## config.mk

```make
export PLATFORM = ihp-sg13g2
export DESIGN_NAME = mux_arb_n_to_1_flat
export DESIGN_NICKNAME = d
export VERILOG_FILES = /design/src/rtl/mux_arb_n_to_1_if.sv /design/src/rtl/mux_arb_n_to_1.sv /design/src/flat_wrapper.sv
export SDC_FILE = /design/constraint.sdc
export NUM_CORES = 1
export LEC_CHECK = 0
export BUFFER_PORTS_ARGS = -buffer_cell sg13g2_buf_4
export CORE_UTILIZATION = 31
export CTS_CLUSTER_SIZE = 7
export DETAILED_ROUTE_END_ITERATION = 7
export GPL_TIMING_DRIVEN = 0
export PLACE_DENSITY = 0.56
export SLEW_MARGIN = 15
export SYNTH_ARGS = -nofsm -noshare
export SYNTH_HDL_FRONTEND = slang
export SYNTH_SLANG_ARGS = --single-unit
```

## constraint.sdc

```tcl
create_clock -name clk -period 1.66 [get_ports clk]
set_input_delay 0 -clock clk [delete_from_list [all_inputs] [get_ports clk]]
set_output_delay 0 -clock clk [all_outputs]
set_load 0.03 [all_outputs]
```

## src/rtl/mux_arb_n_to_1_if.sv

```systemverilog
// Channel-side and sink-side bundle of the N-to-1 registered mux.
// The slave modport is the mux itself; the master modport is the producers plus the sink.
interface mux_arb_n_to_1_if #(
   parameter int WIDTH  = 4,
   parameter int NUM_CH = 4,
   parameter int SEL_W  = 2
);
   logic [NUM_CH*WIDTH-1:0] in_data;
   logic [NUM_CH-1:0]       in_valid;
   logic [NUM_CH-1:0]       in_ready;
   logic [WIDTH-1:0]        Y;
   logic                    out_valid;
   logic                    out_ready;
   logic [SEL_W-1:0]        grant;

   modport master (
      output in_data, in_valid, out_ready,
      input  in_ready, Y, out_valid, grant
   );

   modport slave (
      input  in_data, in_valid, out_ready,
      output in_ready, Y, out_valid, grant
   );
endinterface

```

## src/rtl/mux_arb_n_to_1.sv

```systemverilog
// Registered N-to-1 mux with direct-select or round-robin pick; 1 cycle input-to-output latency.
// Backpressure: when the output word is held (out_ready=0), every in_ready is 0.
module mux_arb_n_to_1 #(
   parameter int WIDTH  = 4,
   parameter int NUM_CH = 4,
   parameter int SEL_W  = 2
) (
   input  logic             clk,
   input  logic             rst_n,
   input  logic             mode,
   input  logic [SEL_W-1:0] S,
   mux_arb_n_to_1_if.slave  bus
);

   typedef enum logic {EMPTY = 1'b0, FULL = 1'b1} state_t;

   state_t           state_q, state_d;
   logic [WIDTH-1:0] y_q, y_d;
   logic [SEL_W-1:0] grant_q, grant_d;
   logic [SEL_W-1:0] ptr_q, ptr_d;

   logic              load_en;
   logic              pick;
   logic              xfer;
   logic [SEL_W-1:0]  sel;
   logic [SEL_W:0]    idx;
   logic              idx_vld;
   logic [NUM_CH-1:0] in_ready;

   assign load_en = (state_q == EMPTY) || bus.out_ready;
   assign xfer    = load_en && pick;

   // Round-robin walks offsets from high to low so the nearest valid channel after ptr wins.
   always_comb begin
      pick    = 1'b0;
      sel     = '0;
      idx     = '0;
      idx_vld = 1'b0;
      if (!mode) begin
         for (int k = 0; k < NUM_CH; k++) begin
            if (S == SEL_W'(k) && bus.in_valid[k]) begin
               pick = 1'b1;
               sel  = SEL_W'(k);
            end
         end
      end else begin
         for (int i = NUM_CH - 1; i >= 0; i--) begin
            idx = {1'b0, ptr_q} + (SEL_W+1)'(i);
            if (idx >= (SEL_W+1)'(NUM_CH)) begin
               idx = idx - (SEL_W+1)'(NUM_CH);
            end
            idx_vld = 1'b0;
            for (int k = 0; k < NUM_CH; k++) begin
               if (idx == (SEL_W+1)'(k)) begin
                  idx_vld = bus.in_valid[k];
               end
            end
            if (idx_vld) begin
               pick = 1'b1;
               sel  = idx[SEL_W-1:0];
            end
         end
      end
   end

   always_comb begin
      in_ready = '0;
      for (int k = 0; k < NUM_CH; k++) begin
         if (rst_n && xfer && sel == SEL_W'(k)) begin
            in_ready[k] = 1'b1;
         end
      end
   end

   // State register
   always_ff @(posedge clk or negedge rst_n) begin
      if (!rst_n) begin
         state_q <= EMPTY;
         y_q     <= '0;
         grant_q <= '0;
         ptr_q   <= '0;
      end else begin
         state_q <= state_d;
         y_q     <= y_d;
         grant_q <= grant_d;
         ptr_q   <= ptr_d;
      end
   end

   // Next state
   always_comb begin
      state_d = state_q;
      if (xfer) begin
         state_d = FULL;
      end else if (load_en) begin
         state_d = EMPTY;
      end
   end

   // Datapath next values; ptr only advances on round-robin transfers.
   always_comb begin
      y_d     = y_q;
      grant_d = grant_q;
      ptr_d   = ptr_q;
      if (xfer) begin
         for (int k = 0; k < NUM_CH; k++) begin
            if (sel == SEL_W'(k)) begin
               y_d = bus.in_data[k*WIDTH +: WIDTH];
            end
         end
         grant_d = sel;
         if (mode) begin
            ptr_d = (sel == SEL_W'(NUM_CH - 1)) ? '0 : sel + SEL_W'(1);
         end
      end
   end

   // Outputs
   always_comb begin
      bus.out_valid = (state_q == FULL);
      bus.Y         = y_q;
      bus.grant     = grant_q;
      bus.in_ready  = in_ready;
   end

endmodule

```

## src/flat_wrapper.sv

```systemverilog
// flat-port wrapper written by rule: the top's interface ports become plain ports
module mux_arb_n_to_1_flat 
#(
   parameter int WIDTH  = 4,
   parameter int NUM_CH = 4,
   parameter int SEL_W  = 2
)
  (clk, rst_n, mode, S, bus_in_data, bus_in_valid, bus_out_ready, bus_in_ready, bus_Y, bus_out_valid, bus_grant);
  mux_arb_n_to_1_if #(.WIDTH(WIDTH), .NUM_CH(NUM_CH), .SEL_W(SEL_W)) bus_i ();
  input  logic clk;
  input  logic rst_n;
  input  logic mode;
  input  logic [SEL_W-1:0] S;
  input wire logic [$bits(bus_i.in_data)-1:0] bus_in_data;
  input wire logic [$bits(bus_i.in_valid)-1:0] bus_in_valid;
  input wire logic [$bits(bus_i.out_ready)-1:0] bus_out_ready;
  output wire logic [$bits(bus_i.in_ready)-1:0] bus_in_ready;
  output wire logic [$bits(bus_i.Y)-1:0] bus_Y;
  output wire logic [$bits(bus_i.out_valid)-1:0] bus_out_valid;
  output wire logic [$bits(bus_i.grant)-1:0] bus_grant;
  assign bus_i.in_data = bus_in_data;
  assign bus_i.in_valid = bus_in_valid;
  assign bus_i.out_ready = bus_out_ready;
  assign bus_in_ready = bus_i.in_ready;
  assign bus_Y = bus_i.Y;
  assign bus_out_valid = bus_i.out_valid;
  assign bus_grant = bus_i.grant;
  mux_arb_n_to_1 #(.WIDTH(WIDTH), .NUM_CH(NUM_CH), .SEL_W(SEL_W)) u_core (.clk(clk), .rst_n(rst_n), .mode(mode), .S(S), .bus(bus_i));
endmodule
```

==> reports/qor.yml, run 1 <==
status: "finished clean"
crit_family: "multiplexers"
rr_startpoint: "u_core.ptr_q[0]"
post_cts_resized: 0
cts_tree: "done"
grt_pass1_vias: 698
endpoint: "u_core.bus.Y[2]"
finish.utilization_pct: 48.7
stdcell_count: 118
gp_congestion: 0.473
use_metal2_pct: 10.7
routed_via_density: 5.36
synthCells: 73
grt_pass1_wl_mm: 4.45
worst_pin_slew_ps: 232
pre_cts_ws_ps: 242
critPathMaxStageDelay_ps: 290
ant_nets: 0
grt-ovfl-total: 0
path_buf_inv: 3
placed_cells: 113
cts.sinks: 9
grt_max_degree: 9
metal3_usage_pct: 6.89
rows: 16
worstPathArrival_ps: 1460
wl_mm: 2.84
initial_core_util_pct: 32.9
numCtsBuffers: 3
cp_max_fo: 8
endpoint_kind: "flip-flop"
synth_area_um2: 1250
tns_ps: 0
seq_area_frac_synth_pct: 35.2
grtUsagemetal4_pct: 0
drc: 0
wire_per_inst_um: 24.1
fill_cells: 221
power.leakage_nw: 138
numPortBuffers: 36
reg2regPathDepth: 8
fin_skew_ps: 3.99
total_power_w: 0.000859
worstSetupPathType: "reg -> reg"
fin_ws_ps: 246
die_y_um: 98.6
antenna_cells: 0
syn_nets: 99
via_count: 632
layout_min_cycle_time_ps: 1410
grt.busiest_layer: "Metal2"
synth-seq-cells: 9
finalCritPeriodShare_pct: 85.2
antenna_found_initial: 0
place_hpwl_mm: 2.48
startpoint: "u_core.ptr_q[0]"
seqCellArea_um2: 441
cts.clk_slew.worst_paths_ps: 60
htree_levels: 1
hold_violations: 0
path_cells: "inv_1 > a21oi_1 > o21ai_1 > a22oi_1 > buf_8 > buf_1 > mux4_1 > mux2_1"
die_w_um: 98.6
n_tap_cell: 0
reg2reg_to: "u_core.bus.Y[2]"
ir_drop_uv: 5920
required_ps: 1710
dr.first_iter.drc_count: 18
drv_fanout: 0
area_delta_synth_final_pct: 48.0
final_cell_mix: "37 x buf_4, 9 x dfrbpq_1, 7 x o21ai_1"
multi_input_area_um2: 720
cap_violations: 0
pin_count: 37
timing.fmax_mhz: 707
ys_warn_count: 1
avgSynthCellArea_um2: 17.1
hold_class: "in -> reg"
clock_path_buffers: 2
grt_setup_unrepaired: "false"
critPathSlowestCell: "mux4_1"
r2r_setup_slack_ps: 250
cts_root_buf: "buf_2"
fin_nets: 145
clock_latency_ps: 160
slew_headroom_pct: 90.7
drtPass1Iterations: 4
power_density_nw_per_um2: 464
drive_gt1_share_pct: 42.4
start_kind: "flip-flop"
ys_types: 24
cp_num_cells: 8
finalSetupViolations: 0
core_um2: 3800
slew_violations: 0
final_common_cell: "buf_4"
grt_use_total_pct: 4.28
die-area_um2: 9710
## worst min-delay path by stage
stage | start | to | slack, ps | cells after the start
after floorplan | rst_n | u_core.bus.Y[0] | 100 | 0
after global placement | bus_out_ready | u_core.bus.out_valid | 230 | 3
after detailed placement | rst_n | u_core.bus.grant[1] | 190 | 1
after CTS | rst_n | u_core.bus.grant[1] | 20 | 1
after global routing | bus_out_ready | u_core.bus.out_valid | 50 | 3
final | bus_out_ready | u_core.bus.out_valid | 70 | 3
## registers in the layout, summed over array words and instances (netlist names)
name and flops:
u_core.bus.grant 2, u_core.bus.out_valid 1, u_core.bus.Y 4, u_core.ptr_q 2
## kinds of logic after synthesis
kind of cell / share of synthesized area [%]
and+or+nand+nor: 17.7
AOI/OAI and AO/OA: 14.5
muxes: 24.2
DFF: 35.2
buffers and inverters: 7.25
xor gates and xnor gates: 1.16
## timing repair
item / CTS / global route
setup buffers: 0 / 0
hold buffers: 0 / 1
hold endpoints to repair: 0 / 2
## Yosys cell counts
library cell	n	area, um^2
a21o_1	3	38.1
buf_4	1	14.5
nand2_1	6	43.5
buf_8	2	47.2
nor2_1	6	43.5
a21oi_1	4	36.3
or2_1	2	18.1
a22oi_1	4	43.4
xor2_1	1	14.5
mux2_1	5	90.7
and3_1	1	12.7
inv_2	1	7.26
nand2_2	1	10.9
nand2b_1	1	9.07
nor3_1	1	9.07
nor3_2	1	16.3
dfrbpq_1	9	441
mux4_1	4	152
inv_1	4	21.8
nor2b_1	2	18.1
or2_2	2	21.8
o21ai_1	7	63.5
and2_1	2	18.1
mux2_2	3	59.9
## worst register-to-register path: cells and delay by family, from the launching register on
family                 cells  stage delay [ps]
AOI/OAI and AO/OA          3              280
buffers and inverters      3              390
DFF                        1              230
muxes                      2              400
## metrics by stage
step           instance area, um^2  hold slack (ps)
2_1_floorplan                 1250             97.0
3_3_place_gp                  1770              230
3_5_place_dp                  1800              185
4_1_cts                       1840             20.1
5_1_grt                       1850             45.4
6_report                      1850             68.4
## power breakdown
| part | switching, W | internal [W] |
|---|---|---|
| clock | 0.0000461 | 0.0000377 |
| combinational | 0.000158 | 0.000200 |
| sequential | 0.0000344 | 0.000383 |
| total | 0.000238 | 0.000621 |
## layout make-up
class / count / area share, %
plain buffers: 3 / 3.33
inverters: 5 / 1.57
multi-input cells: 56 / 38.9
repair buffers: 41 / 30.7
flip-flops and latches: 9 / 23.8
clock inverters: 1 / 0.294
clock buffers: 3 / 1.47
## metal layers
layer	wire length (um)	share of wire (%)
Metal5	0	0
Metal4	3	0.11
Metal3	1180	42
Metal2	1660	58
Note: power is estimated with default switching activity, not from simulation.
==> run 2: changes to the inputs <==
--- a/config.mk
+++ b/config.mk
@@ -6,12 +6,14 @@
 export NUM_CORES = 1
 export LEC_CHECK = 0
 export BUFFER_PORTS_ARGS = -buffer_cell sg13g2_buf_4
-export CORE_UTILIZATION = 31
+export CORE_AREA = 18 18 81 84
 export CTS_CLUSTER_SIZE = 7
 export DETAILED_ROUTE_END_ITERATION = 7
+export DIE_AREA = 0 0 99 102
+export GPL_ROUTABILITY_DRIVEN = 0
 export GPL_TIMING_DRIVEN = 0
-export PLACE_DENSITY = 0.56
-export SLEW_MARGIN = 15
+export PLACE_DENSITY = 0.57
+export SLEW_MARGIN = 20
 export SYNTH_ARGS = -nofsm -noshare
 export SYNTH_HDL_FRONTEND = slang
 export SYNTH_SLANG_ARGS = --single-unit
==> run 2 against run 1 <==
  * Die area up 4.0%
  * Via count shrank 1.3%
  * Design area unchanged
  * Cell count is the same
  * Setup slack improved by 11 ps
  * Hold slack improved by 4.5 ps
  * Maximum frequency is 0.78% higher
  * Clock skew is 5.1 ps higher
  * Sequential power hardly changed
  * Non-clock buffer count is the same
==> reports/qor.yml, run 2 (synthesis gave the netlist of run 1 again) <==
worstPathArrival_ps: 1450  # was 1460 ps
area_delta_synth_final_pct: 48.0  # unchanged
rows: 17  # was 16
die_y_um: 102  # was 98.6 um
ir_drop_uv: 5500  # was 5920 uV
cts_root_buf: "buf_2"  # unchanged
antenna_found_initial: 0  # unchanged
required_ps: 1700  # was 1710 ps
reg2reg_to: "u_core.bus.Y[3]"  # was u_core.bus.Y[2]
endpoint_kind: "flip-flop"  # unchanged
grt_pass1_vias: 698  # unchanged
endpoint: "u_core.bus.Y[3]"  # was u_core.bus.Y[2]
placed_cells: 113  # unchanged
fin_nets: 145  # unchanged
drc: 0  # unchanged
finalCritPeriodShare_pct: 84.5  # was 85.2%
cts_tree: "done"  # unchanged
grt_setup_unrepaired: "false"  # unchanged
antenna_cells: 0  # unchanged
grt_pass1_wl_mm: 4.66  # was 4.45 mm
cp_max_fo: 8  # unchanged
drtPass1Iterations: 2  # was 4
power.leakage_nw: 149  # was 138 nW
numCtsBuffers: 3  # unchanged
r2r_setup_slack_ps: 260  # was 250 ps
htree_levels: 1  # unchanged
slew_violations: 0  # unchanged
cap_violations: 0  # unchanged
post_cts_resized: 0  # unchanged
tns_ps: 0  # unchanged
fin_skew_ps: 9.05  # was 3.99 ps
clock_path_buffers: 2  # unchanged
post-cts-setup-buffers: 0  # unchanged
slew_headroom_pct: 91.2  # was 90.7%
worstSetupPathType: "reg -> reg"  # unchanged
die-area_um2: 10100  # was 9710 um^2
stdcell_count: 118  # unchanged
power_density_nw_per_um2: 465  # was 464 nW/um^2
final_cell_mix: "37 x buf_4, 9 x dfrbpq_1, 7 x o21ai_1"  # unchanged
startpoint: "u_core.ptr_q[0]"  # unchanged
timing.fmax_mhz: 713  # was 707 MHz
routed_via_density: 5.29  # was 5.36
drive_gt1_share_pct: 42.4  # unchanged
rr_startpoint: "u_core.ptr_q[0]"  # unchanged
status: "finished clean"  # unchanged
die_w_um: 99  # was 98.6 um
grt_use_total_pct: 4.28  # about the same
core_um2: 4010  # was 3800 um^2
dr.first_iter.drc_count: 8  # was 18
total_power_w: 0.000862  # was 0.000859 W
numPortBuffers: 36  # unchanged
largest_reg_flops: 4  # unchanged
hold_class: "in -> reg"  # unchanged
finalSetupViolations: 0  # unchanged
wl_mm: 2.94  # was 2.84 mm
drv_fanout: 0  # unchanged
hold_violations: 0  # unchanged
grt-ovfl-total: 0  # unchanged
place_hpwl_mm: 2.55  # was 2.48 mm
n_tap_cell: 0  # unchanged
initial_core_util_pct: 31.2  # was 32.9%
reg2regPathDepth: 8  # unchanged
via_count: 624  # was 632
pin_count: 37  # unchanged
clock_latency_ps: 160  # about the same
cts.sinks: 9  # unchanged
cts.clk_slew.worst_paths_ps: 60  # about the same
min-delay-start: "bus_out_ready"  # unchanged
start_kind: "flip-flop"  # unchanged
worst_pin_slew_ps: 222  # was 232 ps
wire_per_inst_um: 24.9  # was 24.1 um
grt_max_degree: 9  # unchanged
final_common_cell: "buf_4"  # unchanged
layout_min_cycle_time_ps: 1400  # was 1410 ps
ant_nets: 0  # unchanged
## run 2: cell counts in the layout (fill, tap and decap cells not counted)
No cell type changed its count.
## run 2: worst max-delay path: stages, from the launching register on
cell,delay (ps)
dfrbpq_1,240
inv_1,70
nor2_1,70
a21oi_1,70
a22oi_1,130
buf_8,110
buf_1,200
mux4_1,280
mux2_1,110
## run 2: power breakdown
group / internal, W / switching, W
clock: 0.0000378 / 0.0000489
sequential: 0.000383 / 0.0000340
combinational: 0.000200 / 0.000158
total: 0.000620 / 0.000241
## run 2: final cells by class
cell class / instances / area [um^2]
plain buffers: 3 / 61.7
clock buffers: 3 / 27.2
flip-flops and latches: 9 / 441
multi-input cells: 56 / 720
fillers: 251 / 2160
repair buffers: 41 / 568
clock inverters: 1 / 5.44
inverters: 5 / 29.0
## run 2: routing by layer
| metal | vias to the layer above | GRT usage (%) | routed length (um) | share of wire, % |
|---|---|---|---|---|
| Metal1 | 360 | - | - | - |
| Metal2 | 264 | 12.3 | 2010 | 68 |
| Metal3 | 0 | 5.50 | 937 | 32 |
| Metal4 | 0 | 0 | 0 | 0 |
| Metal5 | - | 0 | 0 | 0 |
## run 2: how the worst min path moves through the flow
stage                                 to  slack, ps  depth (start not counted)
global placement    u_core.bus.out_valid        230                          3
CTS                  u_core.bus.grant[0]          8                          1
floorplan                u_core.bus.Y[0]        100                          0
global route        u_core.bus.out_valid         70                          3
detailed placement   u_core.bus.grant[0]        180                          1
finish              u_core.bus.out_valid         70                          3
## run 2: per-stage QoR
step | area [um^2] | hold WS [ps] | utilization, % | setup WS (ps)
after global placement | 1770 | 234 | 44.3 | 510
after global routing | 1850 | 69.3 | 46.2 | 131
after CTS | 1840 | 8.38 | 45.8 | 250
final | 1850 | 73.0 | 46.2 | 257
after floorplan | 1250 | 97.0 | - | 605
after detailed placement | 1800 | 183 | 45.0 | 283
## run 2: repair_timing
item | 4_1_cts | 5_1_grt
hold buffers | 0 | 1
setup endpoints to repair | 0 | 0
endpoints found under the hold margin | 0 | 1
==> run 3: changes to the inputs <==
==> constraint.sdc (replaced) <==
create_clock -name clk -period 1.5 [get_ports clk]
set_input_delay 0 -clock clk [delete_from_list [all_inputs] [get_ports clk]]
set_output_delay 0 -clock clk [all_outputs]
set_load 0.03 [all_outputs]
==> run 3 against run 2 <==
  * Register-to-register slack lost 70 ps
  * Routed wire length increased by 0.20%
  * Sequential power is 11% higher
  * Core utilization is 0.090 points higher
  * Largest cell class unchanged
==> reports/qor.yml, run 3 (synthesis gave the netlist of run 1 again) <==
power_density_nw_per_um2: 515  # was 465 nW/um^2
drv_fanout: 0  # unchanged
rows: 17  # unchanged
worstPathArrival_ps: 1310  # was 1450 ps
grt_use_total_pct: 4.28  # unchanged
rr_startpoint: "u_core.ptr_q[0]"  # unchanged
total_power_w: 0.000956  # was 0.000862 W
final_common_cell: "buf_4"  # unchanged
grt_pass1_wl_mm: 4.66  # unchanged
seqCellArea_um2: 441  # unchanged
grt_max_degree: 9  # unchanged
endpoint_kind: "primary output"  # was flip-flop
worstSetupPathType: "reg -> out"  # was reg -> reg
wl_metal3_um: 938  # was 937 um
pre_cts_ws_ps: 123  # was 283 ps
finalCritPeriodShare_pct: 87.6
routed_via_density: 5.25  # was 5.29
reg2reg_to: "u_core.bus.Y[3]"  # unchanged
required_ps: 1500  # was 1700 ps
dr.first_iter.drc_count: 9  # was 8
antenna_found_initial: 0  # unchanged
wl_metal2_mm: 2.01  # about the same
power.leakage_nw: 149  # about the same
grt_setup_unrepaired: "false"  # unchanged
numCtsBuffers: 3  # unchanged
wl_metal4_um: 0  # unchanged
area_delta_synth_final_pct: 48.3  # was 48.0%
cts_root_buf: "buf_2"  # unchanged
r2r_setup_slack_ps: 190  # was 260 ps
drive_gt1_share_pct: 44.1  # was 42.4%
cp_max_fo: 8  # unchanged
cts_tree: "done"  # unchanged
timing.fmax_mhz: 761
layout_min_cycle_time_ps: 1310
clock_latency_ps: 160  # about the same
grt_pass1_vias: 698  # unchanged
reg2regPathDepth: 8  # unchanged
drc: 0  # unchanged
n_tap_cell: 0  # unchanged
start_kind: "flip-flop"  # unchanged
core_um2: 4010  # unchanged
htree_levels: 1  # unchanged
numPortBuffers: 36  # unchanged
wl_mm: 2.95  # was 2.94 mm
drtPass1Iterations: 2  # unchanged
fin_ws_ps: 185  # was 257 ps
min-delay-start: "bus_out_ready"  # unchanged
hold_class: "in -> reg"  # unchanged
via_count: 619  # was 624
die_y_um: 102  # unchanged
ant_nets: 0  # unchanged
holdPathStages: 3  # unchanged
hold_violations: 0  # unchanged
place_hpwl_mm: 2.55  # unchanged
wire_per_inst_um: 25.0  # was 24.9 um
slew_headroom_pct: 91.2  # about the same
cts.clk_slew.worst_paths_ps: 60  # about the same
slew_violations: 0  # unchanged
hold_ws_ps: 72.9  # was 73.0 ps
final_cell_mix: "37 x buf_4, 9 x dfrbpq_1, 7 x o21ai_1"  # unchanged
largest_reg_flops: 4  # unchanged
fin_skew_ps: 9.01  # was 9.05 ps
antenna_cells: 0  # unchanged
cap_violations: 0  # unchanged
pin_count: 37  # unchanged
finalSetupViolations: 0  # unchanged
ir_drop_uv: 6140  # was 5500 uV
clock_path_buffers: 2  # unchanged
status: "finished clean"  # unchanged
worst_pin_slew_ps: 221  # was 222 ps
placed_cells: 113  # unchanged
grt-ovfl-total: 0  # unchanged
tns_ps: 0  # unchanged
initial_core_util_pct: 31.2  # unchanged
fin_nets: 145  # unchanged
hold_end: "u_core.bus.out_valid"  # unchanged
cts.sinks: 9  # unchanged
die-area_um2: 10100  # unchanged
multi_input_area_um2: 720  # unchanged
fill_cells: 250  # was 251
stdcell_count: 118  # unchanged
die_w_um: 99  # unchanged
post-cts-setup-buffers: 0  # unchanged
==> run 3: changes by cell type in the layout (fill, tap and decap cells not counted) <==
cell and change:
buf_1 -2, buf_2 +2
==> run 3: worst max path at each step <==
stage / to / slack [ps] / start
3_3_place_gp: u_core.bus.Y[2] / 350 / u_core.ptr_q[1]
2_1_floorplan: u_core.bus.Y[0] / 450 / u_core.ptr_q[0]
3_5_place_dp: u_core.bus.Y[3] / 120 / u_core.ptr_q[0]
4_1_cts: bus_in_ready[2] / 90 / u_core.ptr_q[1]
5_1_grt: bus_in_ready[2] / 60 / u_core.ptr_q[1]
6_report: bus_in_ready[2] / 190 / u_core.ptr_q[1]
==> run 3: metrics by stage <==
stage | instance area (um^2) | utilization, %
floorplan | 1250 | -
global placement | 1770 | 44.3
detailed placement | 1800 | 45.0
CTS | 1840 | 45.8
global route | 1860 | 46.3
finish | 1860 | 46.3
==> run 3: power breakdown <==
| part | switching, W | internal, W |
|---|---|---|
| logic | 0.000175 | 0.000223 |
| clock network | 0.0000541 | 0.0000418 |
| registers | 0.0000381 | 0.000424 |
| total | 0.000267 | 0.000689 |
==> run 3: worst max-delay path, stage by stage (launching register included) <==
cell	delay [ps]
dfrbpq_1	240
and2_1	90
a21oi_1	80
o21ai_1	80
a22oi_1	140
buf_4	150
buf_2	130
and3_1	140
buf_4	110
==> run 3: final cells by class <==
| cell class | instances | share of cell area (%) |
|---|---|---|
| plain buffers | 3 | 3.32 |
| flip-flops and latches | 9 | 23.8 |
| clock inverters | 1 | 0.293 |
| inverters | 5 | 1.56 |
| clock buffers | 3 | 1.47 |
| repair buffers | 41 | 30.8 |
| multi-input cells | 56 | 38.8 |
==> run 3: repair_timing <==
action,in CTS,in global routing
endpoints found under the hold margin,0,1
resized for setup,0,2
hold buffers,0,1
endpoints found under the setup margin,0,4
==> run 3: metal layers <==
metal	GRT usage (%)	vias up	part of all wire, %
Metal5	0	-	0
Metal1	-	359	-
Metal4	0	0	0
Metal3	5.50	0	32
Metal2	12.3	260	68
